--- src/rtl/accumulate_ctrl32.sv ---
// -----------------------------------------------------------------------------
// accumulate_ctrl32
//
// Sequential accumulator wrapped around a WIDTH-bit ripple-carry adder.
// A burst of `len` operands is accepted over a valid/ready handshake. Each
// accepted beat drives the adder with a = running sum and b = operand (cin = 0).
// The adder sum and carry-out are registered into the accumulator, a sticky
// overflow flag and a saturating carry counter. A one-cycle done pulse marks
// the end of the burst.
//
// Ports
//   clk        in   1      rising-edge clock
//   reset      in   1      synchronous, active-high reset
//   start      in   1      begin burst (only looked at in IDLE)
//   len        in   CNT_W  operands in burst, captured with start
//   in_valid   in   1      operand valid
//   in_data    in   WIDTH  operand
//   in_ready   out  1      operand can be accepted this cycle
//   sum        out  WIDTH  accumulated sum, modulo 2^WIDTH
//   carry_cnt  out  CNT_W  count of beats with adder cout=1, saturating
//   overflow   out  1      sticky: some beat produced cout=1
//   busy       out  1      high while accumulating
//   done       out  1      one-cycle pulse after the last beat
// -----------------------------------------------------------------------------

// -----------------------------------------------------------------------------
// accumulate_ctrl32_rca
//
// Plain ripple-carry adder: one full adder per bit, carry chained LSB to MSB.
//
// Ports
//   i_a, i_b   in   WIDTH  addends
//   i_cin      in   1      carry into bit 0
//   o_s        out  WIDTH  sum bits
//   o_cout     out  1      carry out of the MSB
// -----------------------------------------------------------------------------
module accumulate_ctrl32_rca #(
    parameter int WIDTH = 32
) (
    input  logic [WIDTH-1:0] i_a,
    input  logic [WIDTH-1:0] i_b,
    input  logic             i_cin,
    output logic [WIDTH-1:0] o_s,
    output logic             o_cout
);

    logic [WIDTH:0] w_c;

    assign w_c[0] = i_cin;

    genvar g;
    generate
        for (g = 0; g < WIDTH; g++) begin : g_fa
            logic w_p;
            assign w_p        = i_a[g] ^ i_b[g];
            assign o_s[g]     = w_p ^ w_c[g];
            assign w_c[g + 1] = (i_a[g] & i_b[g]) | (w_c[g] & w_p);
        end
    endgenerate

    assign o_cout = w_c[WIDTH];

endmodule

module accumulate_ctrl32 #(
    parameter int WIDTH = 32,
    parameter int CNT_W = 8
) (
    input  logic             clk,
    input  logic             reset,
    input  logic             start,
    input  logic [CNT_W-1:0] len,
    input  logic             in_valid,
    input  logic [WIDTH-1:0] in_data,
    output logic             in_ready,
    output logic [WIDTH-1:0] sum,
    output logic [CNT_W-1:0] carry_cnt,
    output logic             overflow,
    output logic             busy,
    output logic             done
);

    typedef enum logic [1:0] {
        S_IDLE  = 2'd0,
        S_ACCUM = 2'd1,
        S_DONE  = 2'd2
    } state_t;

    localparam logic [CNT_W-1:0] CNT_ONE = {{(CNT_W-1){1'b0}}, 1'b1};
    localparam logic [CNT_W-1:0] CNT_MAX = {CNT_W{1'b1}};

    state_t           r_state;
    logic [WIDTH-1:0] r_sum_p1;
    logic [CNT_W-1:0] r_carry_cnt_p1;
    logic             r_overflow_p1;
    logic [CNT_W-1:0] r_remaining;
    logic             r_busy;
    logic             r_done;

    logic             w_in_ready;
    logic             w_accept;
    logic             w_last_beat;
    logic [WIDTH-1:0] w_add_s;
    logic             w_add_cout;

    // Counter increment that sticks at all-ones instead of wrapping.
    function automatic logic [CNT_W-1:0] sat_inc(
        input logic [CNT_W-1:0] cnt,
        input logic             inc
    );
        if (inc && (cnt != CNT_MAX)) begin
            return cnt + CNT_ONE;
        end
        return cnt;
    endfunction

    // Ready is a pure state decode so the producer sees it in the same cycle.
    assign w_in_ready  = (r_state == S_ACCUM);
    assign w_accept    = in_valid & w_in_ready;
    assign w_last_beat = (r_remaining == CNT_ONE);

    accumulate_ctrl32_rca #(
        .WIDTH (WIDTH)
    ) u_adder (
        .i_a    (r_sum_p1),
        .i_b    (in_data),
        .i_cin  (1'b0),
        .o_s    (w_add_s),
        .o_cout (w_add_cout)
    );

    // ---- stage p1: adder result registered on each accepted beat ----
    always_ff @(posedge clk) begin
        if (reset) begin
            r_state        <= S_IDLE;
            r_sum_p1       <= '0;
            r_carry_cnt_p1 <= '0;
            r_overflow_p1  <= 1'b0;
            r_remaining    <= '0;
            r_busy         <= 1'b0;
            r_done         <= 1'b0;
        end else begin
            case (r_state)
                S_IDLE: begin
                    r_done <= 1'b0;
                    if (start) begin
                        r_sum_p1       <= '0;
                        r_carry_cnt_p1 <= '0;
                        r_overflow_p1  <= 1'b0;
                        r_remaining    <= len;
                        if (len != '0) begin
                            r_state <= S_ACCUM;
                            r_busy  <= 1'b1;
                        end else begin
                            // Empty burst still produces its done pulse.
                            r_state <= S_DONE;
                            r_done  <= 1'b1;
                        end
                    end
                end

                S_ACCUM: begin
                    if (w_accept) begin
                        r_sum_p1       <= w_add_s;
                        r_overflow_p1  <= r_overflow_p1 | w_add_cout;
                        r_carry_cnt_p1 <= sat_inc(r_carry_cnt_p1, w_add_cout);
                        r_remaining    <= r_remaining - CNT_ONE;
                        if (w_last_beat) begin
                            r_state <= S_DONE;
                            r_busy  <= 1'b0;
                            r_done  <= 1'b1;
                        end
                    end
                end

                S_DONE: begin
                    r_state <= S_IDLE;
                    r_busy  <= 1'b0;
                    r_done  <= 1'b0;
                end

                default: begin
                    r_state <= S_IDLE;
                    r_busy  <= 1'b0;
                    r_done  <= 1'b0;
                end
            endcase
        end
    end

    assign in_ready  = w_in_ready;
    assign sum       = r_sum_p1;
    assign carry_cnt = r_carry_cnt_p1;
    assign overflow  = r_overflow_p1;
    assign busy      = r_busy;
    assign done      = r_done;

endmodule

--- config.mk ---
export PLATFORM = asap7
export DESIGN_NAME = accumulate_ctrl32
export DESIGN_NICKNAME = d
export VERILOG_FILES = /design/src/rtl/accumulate_ctrl32.sv
export SDC_FILE = /design/constraint.sdc
export NUM_CORES = 1
export LEC_CHECK = 0
export CAP_MARGIN = 10
export CORE_ASPECT_RATIO = 1.2
export CORE_MARGIN = 1.5
export CORE_UTILIZATION = 50
export CORNER = BC
export DETAILED_ROUTE_END_ITERATION = 6
export DONT_BUFFER_PORTS = 1
export HOLD_SLACK_MARGIN = 8.0
export PLACE_DENSITY = 0.7
export REMOVE_ABC_BUFFERS = 1
export SYNTH_ARGS = -nofsm -noshare
export SYNTH_HDL_FRONTEND = slang
export SYNTH_HIERARCHICAL = 1
export SYNTH_MINIMUM_KEEP_SIZE = 0
export SYNTH_SLANG_ARGS = --single-unit
--- constraint.sdc ---
# times in ps, capacitances in fF
create_clock -name clk -period 1180 [get_ports clk]
set_input_delay 177 -clock clk [delete_from_list [all_inputs] [get_ports clk]]
set_output_delay 177 -clock clk [all_outputs]
set_load 5 [all_outputs]
==> reports/metrics.yaml, run 1 <==
outcome: "finished, violations left"
violations: "negative setup slack"
nets: 425
coreArea_sq_um: 88.6
slew_violations: 0
wl_um: 848
track_usage_pct: 6.66
ys_types: 32
cts_buffers: 5
ys_warn_count: 33
synthToLayoutAreaGrowth_pct: 4.86
slew_headroom_pct: 40.8
clock.fmax_mhz: 825
port_buffers: 0
wl_per_cell_um: 1.99
totalPowerFinal_mw: 0.160
path_class: "in2reg"
fin_skew_ps: 4.06
min_period_over_period_pct: 103
utilization_pct: 53.3
antennaDiodeCount: 0
chipHeight_um: 13.4
dr.pass1.iters: 3
grt_max_degree: 42
arrival_ps: 1246
htreeDepth: 2
synthAdderAreaFrac_pct: 14.5
synth_ff_type: "DFFHQNx1"
drive_above_1_share_pct: 32.0
clock_path_buffers: 2
setup_violations: 9
critPathMaxFanout: 5
min_path_type: "reg2reg"
holdPathStages: 1
start_util_pct: 50.8
crit_path_end_kind: "register"
synth_seq_cells: 53
crit_slowest_cell: "AO32x1"
worst_pin_slew_ps: 189
rsz0062_at_grt: "true"
netlist_instances: 353
synth_compound_area_share_pct: 19.0
cp_slowest_stage_delay_ps: 29
dp.cells: 417
min_period_ps: 1212
first_global_vias: 2764
clock-sinks: 53
synthesis.area_sq_um: 45.0
layout_commonest_cell: "INVx3"
num_vias: 2900
worst_slack_ps: -32.4
ys_seq_area_share_pct: 34.3
dieArea_sq_um: 156
cap_viol_max_count: 0
via_per_inst: 6.81
drc: 0
cp.required_ps: 1214
fin_cells: 426
synth-simple-area-share_pct: 12.7
place_congestion: 0.523
clk_pin_slew_ps: 36
finalHoldViolCount: 0
p_leak_nw: 29.9
final_cell_mix: "INVx3, DFFHQNx1, INVx1"
synthTopCellsByArea: "DFFHQNx1, FAx1, INVx3, AO32x1, INVx1"
grt_pass1_wl_mm: 1.36
power_density_mw_per_mm2: 3390
clock_latency_ps: 43
ir_worst_vdd_uv: 934
drt-initial-drc-count: 103
start_kind: "primary input"
synth_xor_area_share_pct: 0.712
synth_comb_area_leader: "compound AO/OA/AOI/OAI gates"
r2r_cells: 69
io_pins: 88
finalSetupTns_ps: -206
place_ws_ps: -95.8
num_rows: 38
dpl.hpwl_um: 649
async_reset_ff_share_pct: 0
grt-ovfl-total: 0
yosysTopAreaCell: "DFFHQNx1"
cts_tree: "done"
die_w_um: 11.7
cts_root_buf: "BUFx2"
synth.top_cell.area_share_pct: 34.3
avgSynthCellArea_sq_um: 0.128
antenna_left: 0
## worst paths after layout
check / slack [ps] / startpoint / end
hold reg to reg: 48 / carry_cnt[7] / carry_cnt[7]
setup reg to reg: 46 / sum[0] / carry_cnt[3]
setup / recovery: -32 / in_data[0] / carry_cnt[3]
hold / removal: 48 / carry_cnt[7] / carry_cnt[7]
## critical path: cells and delay by family
family | cells | cell delay [ps]
compound gates | 3 | 58
buf+inv | 32 | 268
fa+ha+maj | 32 | 716
simple gates | 1 | 16
## report_power, final
group / total [mW] / switching (mW) / internal, mW / leakage [nW]
Combinational: 0.0464 / 0.0277 / 0.0187 / 20.6
Clock: 0.0372 / 0.0227 / 0.0145 / 0.614
Sequential: 0.0764 / 0.00306 / 0.0733 / 8.69
Total: 0.160 / 0.0535 / 0.106 / 29.9
## final cells by class
cell class                 instances  area [sq um]
multi-input combinational        169          21.3
fill                             455          41.4
timing repair buffer               5         0.496
sequential                        53          15.5
tap                               76          2.22
tie                                1        0.0437
clock buffer                       7         0.714
clock inverter                     1         0.102
inverter                         114          6.88
## timing repair
| item | CTS | global route |
|---|---|---|
| setup buffers | 0 | 1 |
| setup endpoints to repair | 10 | 11 |
| gates resized for setup | 1 | 1 |
| hold buffers | 0 | 0 |
| hold endpoints to repair | 0 | 0 |
| pin swaps | 7 | 2 |
## synth_stat cells, types with 2 or more instances
| library cell | instances |
|---|---|
| AOI211x1 | 2 |
| BUFx2 | 11 |
| BUFx6f | 5 |
| INVx3 | 64 |
| OR3x1 | 3 |
| AO21x1 | 15 |
| OAI21x1 | 3 |
| OR5x1 | 2 |
| OA21x2 | 7 |
| AND3x1 | 9 |
| NAND2x1 | 9 |
| AND4x1 | 5 |
| OR4x1 | 6 |
| AND5x1 | 3 |
| OR2x2 | 3 |
| AOI21x1 | 7 |
| INVx1 | 48 |
| FAx1 | 32 |
| OA211x2 | 6 |
| NOR2x1 | 4 |
| DFFHQNx1 | 53 |
| AND2x2 | 12 |
| INVx2 | 2 |
| AO32x1 | 34 |
## logic make-up (layout without fill, tap and decap cells)
logic type               Yosys count  after routing
buffers and inverters            130            127
AO/OA/AOI/OAI                     76             76
AND/OR/NAND/NOR                   59             59
flip-flops                        53             53
adder cells (fa/ha/maj)           32             32
XOR/XNOR                           2              2
other                              1              1
## sequential cells by signal, summed over array words and instances (netlist names)
signal	count
busy	1
carry_cnt	8
done	1
overflow	1
r_remaining	8
r_state	2
sum	32
## per-stage QoR
| step | cell area [sq um] | hold WS, ps |
|---|---|---|
| floorplan | 43.5 | 42.9 |
| global placement | 46.1 | 44.7 |
| detailed placement | 46.1 | 45.2 |
| CTS | 46.9 | 46.8 |
| global route | 47.2 | 51.1 |
| finish | 47.2 | 48.4 |
## routing by layer
| layer | routed length [um] | vias to the layer above | global-route usage (%) |
|---|---|---|---|
| M3 | 400 | 204 | 12.9 |
| M1 | - | 1059 | - |
| M2 | 290 | 1598 | 13.7 |
| M7 | 0 | - | 0 |
| M4 | 118 | 39 | 4.02 |
| M5 | 39 | 0 | 2.02 |
| M6 | 0 | 0 | 0 |
No activity file was read; power rests on OpenSTA's default activity.
==> run 2, diff against run 1 <==
--- a/config.mk
+++ b/config.mk
@@ -7,11 +7,11 @@
 export LEC_CHECK = 0
 export CAP_MARGIN = 10
 export CORE_ASPECT_RATIO = 1.2
-export CORE_MARGIN = 1.5
 export CORE_UTILIZATION = 50
 export CORNER = BC
 export DETAILED_ROUTE_END_ITERATION = 6
 export DONT_BUFFER_PORTS = 1
+export GPL_TIMING_DRIVEN = 0
 export HOLD_SLACK_MARGIN = 8.0
 export PLACE_DENSITY = 0.7
 export REMOVE_ABC_BUFFERS = 1
==> reports/metrics.yaml, run 2 (synthesis gave the netlist of run 1 again) <==
clk_pin_slew_ps: 35
multi_input_area_sq_um: 21.3
nets: 422
worst_slack_ps: -40.8
rsz0062_at_grt: "true"
grt_pass1_wl_mm: 1.29
dp.cells: 413
fin_skew_ps: 4.36
critPathMaxFanout: 5
utilization_pct: 53.4
wl_per_cell_um: 1.88
grt.busiest_layer: "M2"
largest_reg_flops: 32
r2r_setup_slack_ps: 19
clock_path_buffers: 2
die_w_um: 10.7
grt-ovfl-total: 0
cts_tree: "done"
crit_slowest_cell: "AO32x1"
path_class: "in2reg"
dr.pass1.iters: 4
dieArea_sq_um: 132
crit_path_end_kind: "register"
synthToLayoutAreaGrowth_pct: 4.50
holdPathStages: 1
antenna_left: 0
grt_max_degree: 42
finalHoldViolCount: 0
clock_latency_ps: 43
coreArea_sq_um: 88.1
violations: "negative setup slack"
num_vias: 2865
drive_above_1_share_pct: 31.2
worst_pin_slew_ps: 195
fin_cells: 422
drt-initial-drc-count: 101
slew_violations: 0
ir_worst_vdd_uv: 903
start_kind: "primary input"
setup_violations: 10
min_path_type: "reg2reg"
regArea_sq_um: 15.5
layout_commonest_cell: "INVx3"
cp.required_ps: 1214
htreeDepth: 2
fillers: 478
arrival_ps: 1255
first_global_vias: 2817
hold_buffers: 0
start_util_pct: 51.1
clock.fmax_mhz: 819
io_pins: 88
min_period_over_period_pct: 103
p_leak_nw: 29.9
power_density_mw_per_mm2: 3460
port_buffers: 0
use_m4_pct: 3.85
cap_viol_max_count: 0
min_period_ps: 1221
num_rows: 38
chipHeight_um: 12.4
outcome: "finished, violations left"
grtUsagem2_pct: 15.6
clock-sinks: 53
grt_use_m3_pct: 15.2
wl_um: 792
cts_buffers: 5
cts_root_buf: "BUFx2"
via_per_inst: 6.79
antennaDiodeCount: 0
dpl.hpwl_um: 583
final_cell_mix: "INVx3, DFFHQNx1, INVx1"
drc: 0
track_usage_pct: 7.55
r2r_cells: 69
slew_headroom_pct: 39.2
place_congestion: 0.525
cp_slowest_stage_delay_ps: 29
-- run 2: cell types whose count changed in the layout (fill, tap and decap cells not counted) --
cell	previous run	this run
BUFx24	0	1
BUFx12	1	0
BUFx3	4	1
INVx5	1	0
-- run 2: final timing paths --
kind / end / start
setup / recovery: carry_cnt[3] / in_data[0]
hold / removal: carry_cnt[7] / carry_cnt[7]
setup reg to reg: carry_cnt[3] / sum[0]
hold reg to reg: carry_cnt[7] / carry_cnt[7]
-- run 2: where the power goes --
group,switching (mW),internal (mW),total (mW)
Sequential,0.00307,0.0733,0.0764
Combinational,0.0275,0.0182,0.0458
Clock,0.0217,0.0192,0.0409
-- run 2: critical path, delay by kind of cell --
family	cells	cell delay [ps]
simple gates	1	16
buf+inv	32	273
fa+ha+maj	32	720
compound gates	3	59
-- run 2: cell type report --
class,instances,share of cell area [%]
multi-input combinational,169,45.3
clock buffer,7,1.95
tie,1,0.0930
tap,76,4.71
timing repair buffer,2,0.496
sequential,53,32.8
inverter,114,14.6
-- run 2: what timing repair did --
action                     4_1_cts  5_1_grt
pin swaps                        2        1
setup endpoints to repair       10       11
resized for setup                1        1
setup buffers                    0        2
gates cloned                     0        0
-- run 2: per-stage QoR --
step	area, sq um	total power, mW	hold WS [ps]	TNS (ps)	worst slack, ps
after floorplan	43.5	0.121	42.9	-385	-53.5
after global placement	45.7	0.124	45.3	-804	-94.3
after detailed placement	45.7	0.125	46.0	-834	-96.7
after CTS	46.7	0.164	47.4	-324	-48.2
after global routing	47.0	0.168	49.1	-775	-89.8
final	47.0	0.163	46.8	-264	-40.8
-- run 2: routing by layer --
metal	vias to the layer above	wire (um)	part of all wire (%)
M1	1053	-	-
M2	1577	270	34
M3	198	376	47
M4	37	104	13
M5	0	40	5.1
M6	0	0	0
M7	-	0	0
==> run 3, diff against run 2 <==
--- a/config.mk
+++ b/config.mk
@@ -15,6 +15,7 @@
 export HOLD_SLACK_MARGIN = 8.0
 export PLACE_DENSITY = 0.7
 export REMOVE_ABC_BUFFERS = 1
+export SKIP_CTS_REPAIR_TIMING = 1
 export SYNTH_ARGS = -nofsm -noshare
 export SYNTH_HDL_FRONTEND = slang
 export SYNTH_HIERARCHICAL = 1
==> reports/metrics.yaml, run 3 (synthesis gave the netlist of run 1 again) <==
cp_slowest_stage_delay_ps: 28
dp.cells: 413
worst_pin_slew_ps: 193
start_kind: "primary input"
antennaDiodeCount: 0
clock_latency_ps: 44
largest_reg_flops: 32
routed-wl-m3_um: 376
dieArea_sq_um: 132
via_per_inst: 6.79
finalHoldViolCount: 0
grt_pass1_wl_mm: 1.29
dpl.hpwl_um: 583
clock_path_buffers: 2
fin_cells: 424
drive_above_1_share_pct: 31.6
min_path_type: "reg2reg"
final_cell_mix: "INVx3, DFFHQNx1, INVx1"
violations: "negative setup slack"
cp.required_ps: 1214
synthToLayoutAreaGrowth_pct: 5.02
grt_max_degree: 42
crit_path_end_kind: "register"
min_period_ps: 1219
cap_viol_max_count: 0
fillers: 479
finalSetupTns_ps: -286
cts_root_buf: "BUFx2"
ir_worst_vdd_uv: 903
min_period_over_period_pct: 103
coreArea_sq_um: 88.1
grt-ovfl-total: 0
fin_skew_ps: 4.31
wl_m2_um: 268
slew_violations: 0
clock.fmax_mhz: 820
totalPowerFinal_mw: 0.163
first_global_vias: 2812
num_vias: 2878
die_w_um: 10.7
slew_headroom_pct: 39.6
rsz0062_at_grt: "true"
htreeDepth: 2
arrival_ps: 1253
chipHeight_um: 12.4
track_usage_pct: 7.55
critPathMaxFanout: 4
power_density_mw_per_mm2: 3460
holdWs_ps: 46.7
dr.pass1.iters: 4
port_buffers: 0
worst_slack_ps: -39.5
cts_tree: "done"
num_rows: 38
outcome: "finished, violations left"
path_class: "in2reg"
wl_um: 795
cts_buffers: 5
io_pins: 88
setup_violations: 10
clk_pin_slew_ps: 35
crit_slowest_cell: "AO32x1"
p_leak_nw: 30.2
antenna_left: 0
wl_per_cell_um: 1.88
drc: 0
clock-sinks: 53
start_util_pct: 51.1
place_congestion: 0.525
layout_commonest_cell: "INVx3"
drt-initial-drc-count: 90
nets: 424
wl_m4_um: 108
==> run 3: changes by cell type in the layout (fill, tap and decap cells not counted), sizes merged <==
cell | before | now
BUF | 9 | 11
==> run 3: worst paths after layout <==
path | start | endpoint | slack, ps | depth (start not counted)
worst max-delay path | in_data[0] | carry_cnt[3] | -39 | 68
worst min-delay path | carry_cnt[7] | carry_cnt[7] | 47 | 1
worst max register to register | sum[0] | carry_cnt[3] | 21 | 69
worst min register to register | carry_cnt[7] | carry_cnt[7] | 47 | 1
==> run 3: worst max-delay path: cells and delay by family <==
family	cells	cell delay, ps
fa+ha+maj	32	720
buf+inv	32	273
simple gates	1	16
compound gates	3	58
==> run 3: metrics by stage <==
stage | utilization, % | instance area [sq um] | worst slack (ps)
floorplan | - | 43.5 | -53.5
CTS | 52.9 | 46.6 | -51.5
global route | 53.7 | 47.3 | -88.1
global placement | 51.9 | 45.7 | -94.3
detailed placement | 51.9 | 45.7 | -96.7
finish | 53.7 | 47.3 | -39.5
==> run 3: area by class of cell <==
| cell class | instances | area (sq um) | area share [%] |
|---|---|---|---|
| Tie cell | 1 | 0.0437 | 0.0925 |
| Tap cell | 76 | 2.22 | 4.69 |
| Sequential cell | 53 | 15.5 | 32.7 |
| Inverter | 114 | 6.88 | 14.6 |
| Clock buffer | 7 | 0.919 | 1.94 |
| Multi-Input combinational cell | 169 | 21.3 | 45.1 |
| Timing Repair Buffer | 4 | 0.467 | 0.987 |
==> run 3: metal layers <==
layer | global-route usage, % | part of all wire, % | vias up
M1 | - | - | 1057
M2 | 15.6 | 34 | 1594
M3 | 15.2 | 47 | 190
M4 | 3.85 | 14 | 37
M5 | 2.43 | 5.2 | 0
M6 | 0 | 0 | 0
M7 | 0 | 0 | -
==> run 3: where the power goes <==
group | total (mW) | switching [mW] | internal [mW]
registers | 0.0764 | 0.00307 | 0.0733
clock network | 0.0408 | 0.0217 | 0.0192
logic | 0.0462 | 0.0276 | 0.0186
total | 0.163 | 0.0524 | 0.111
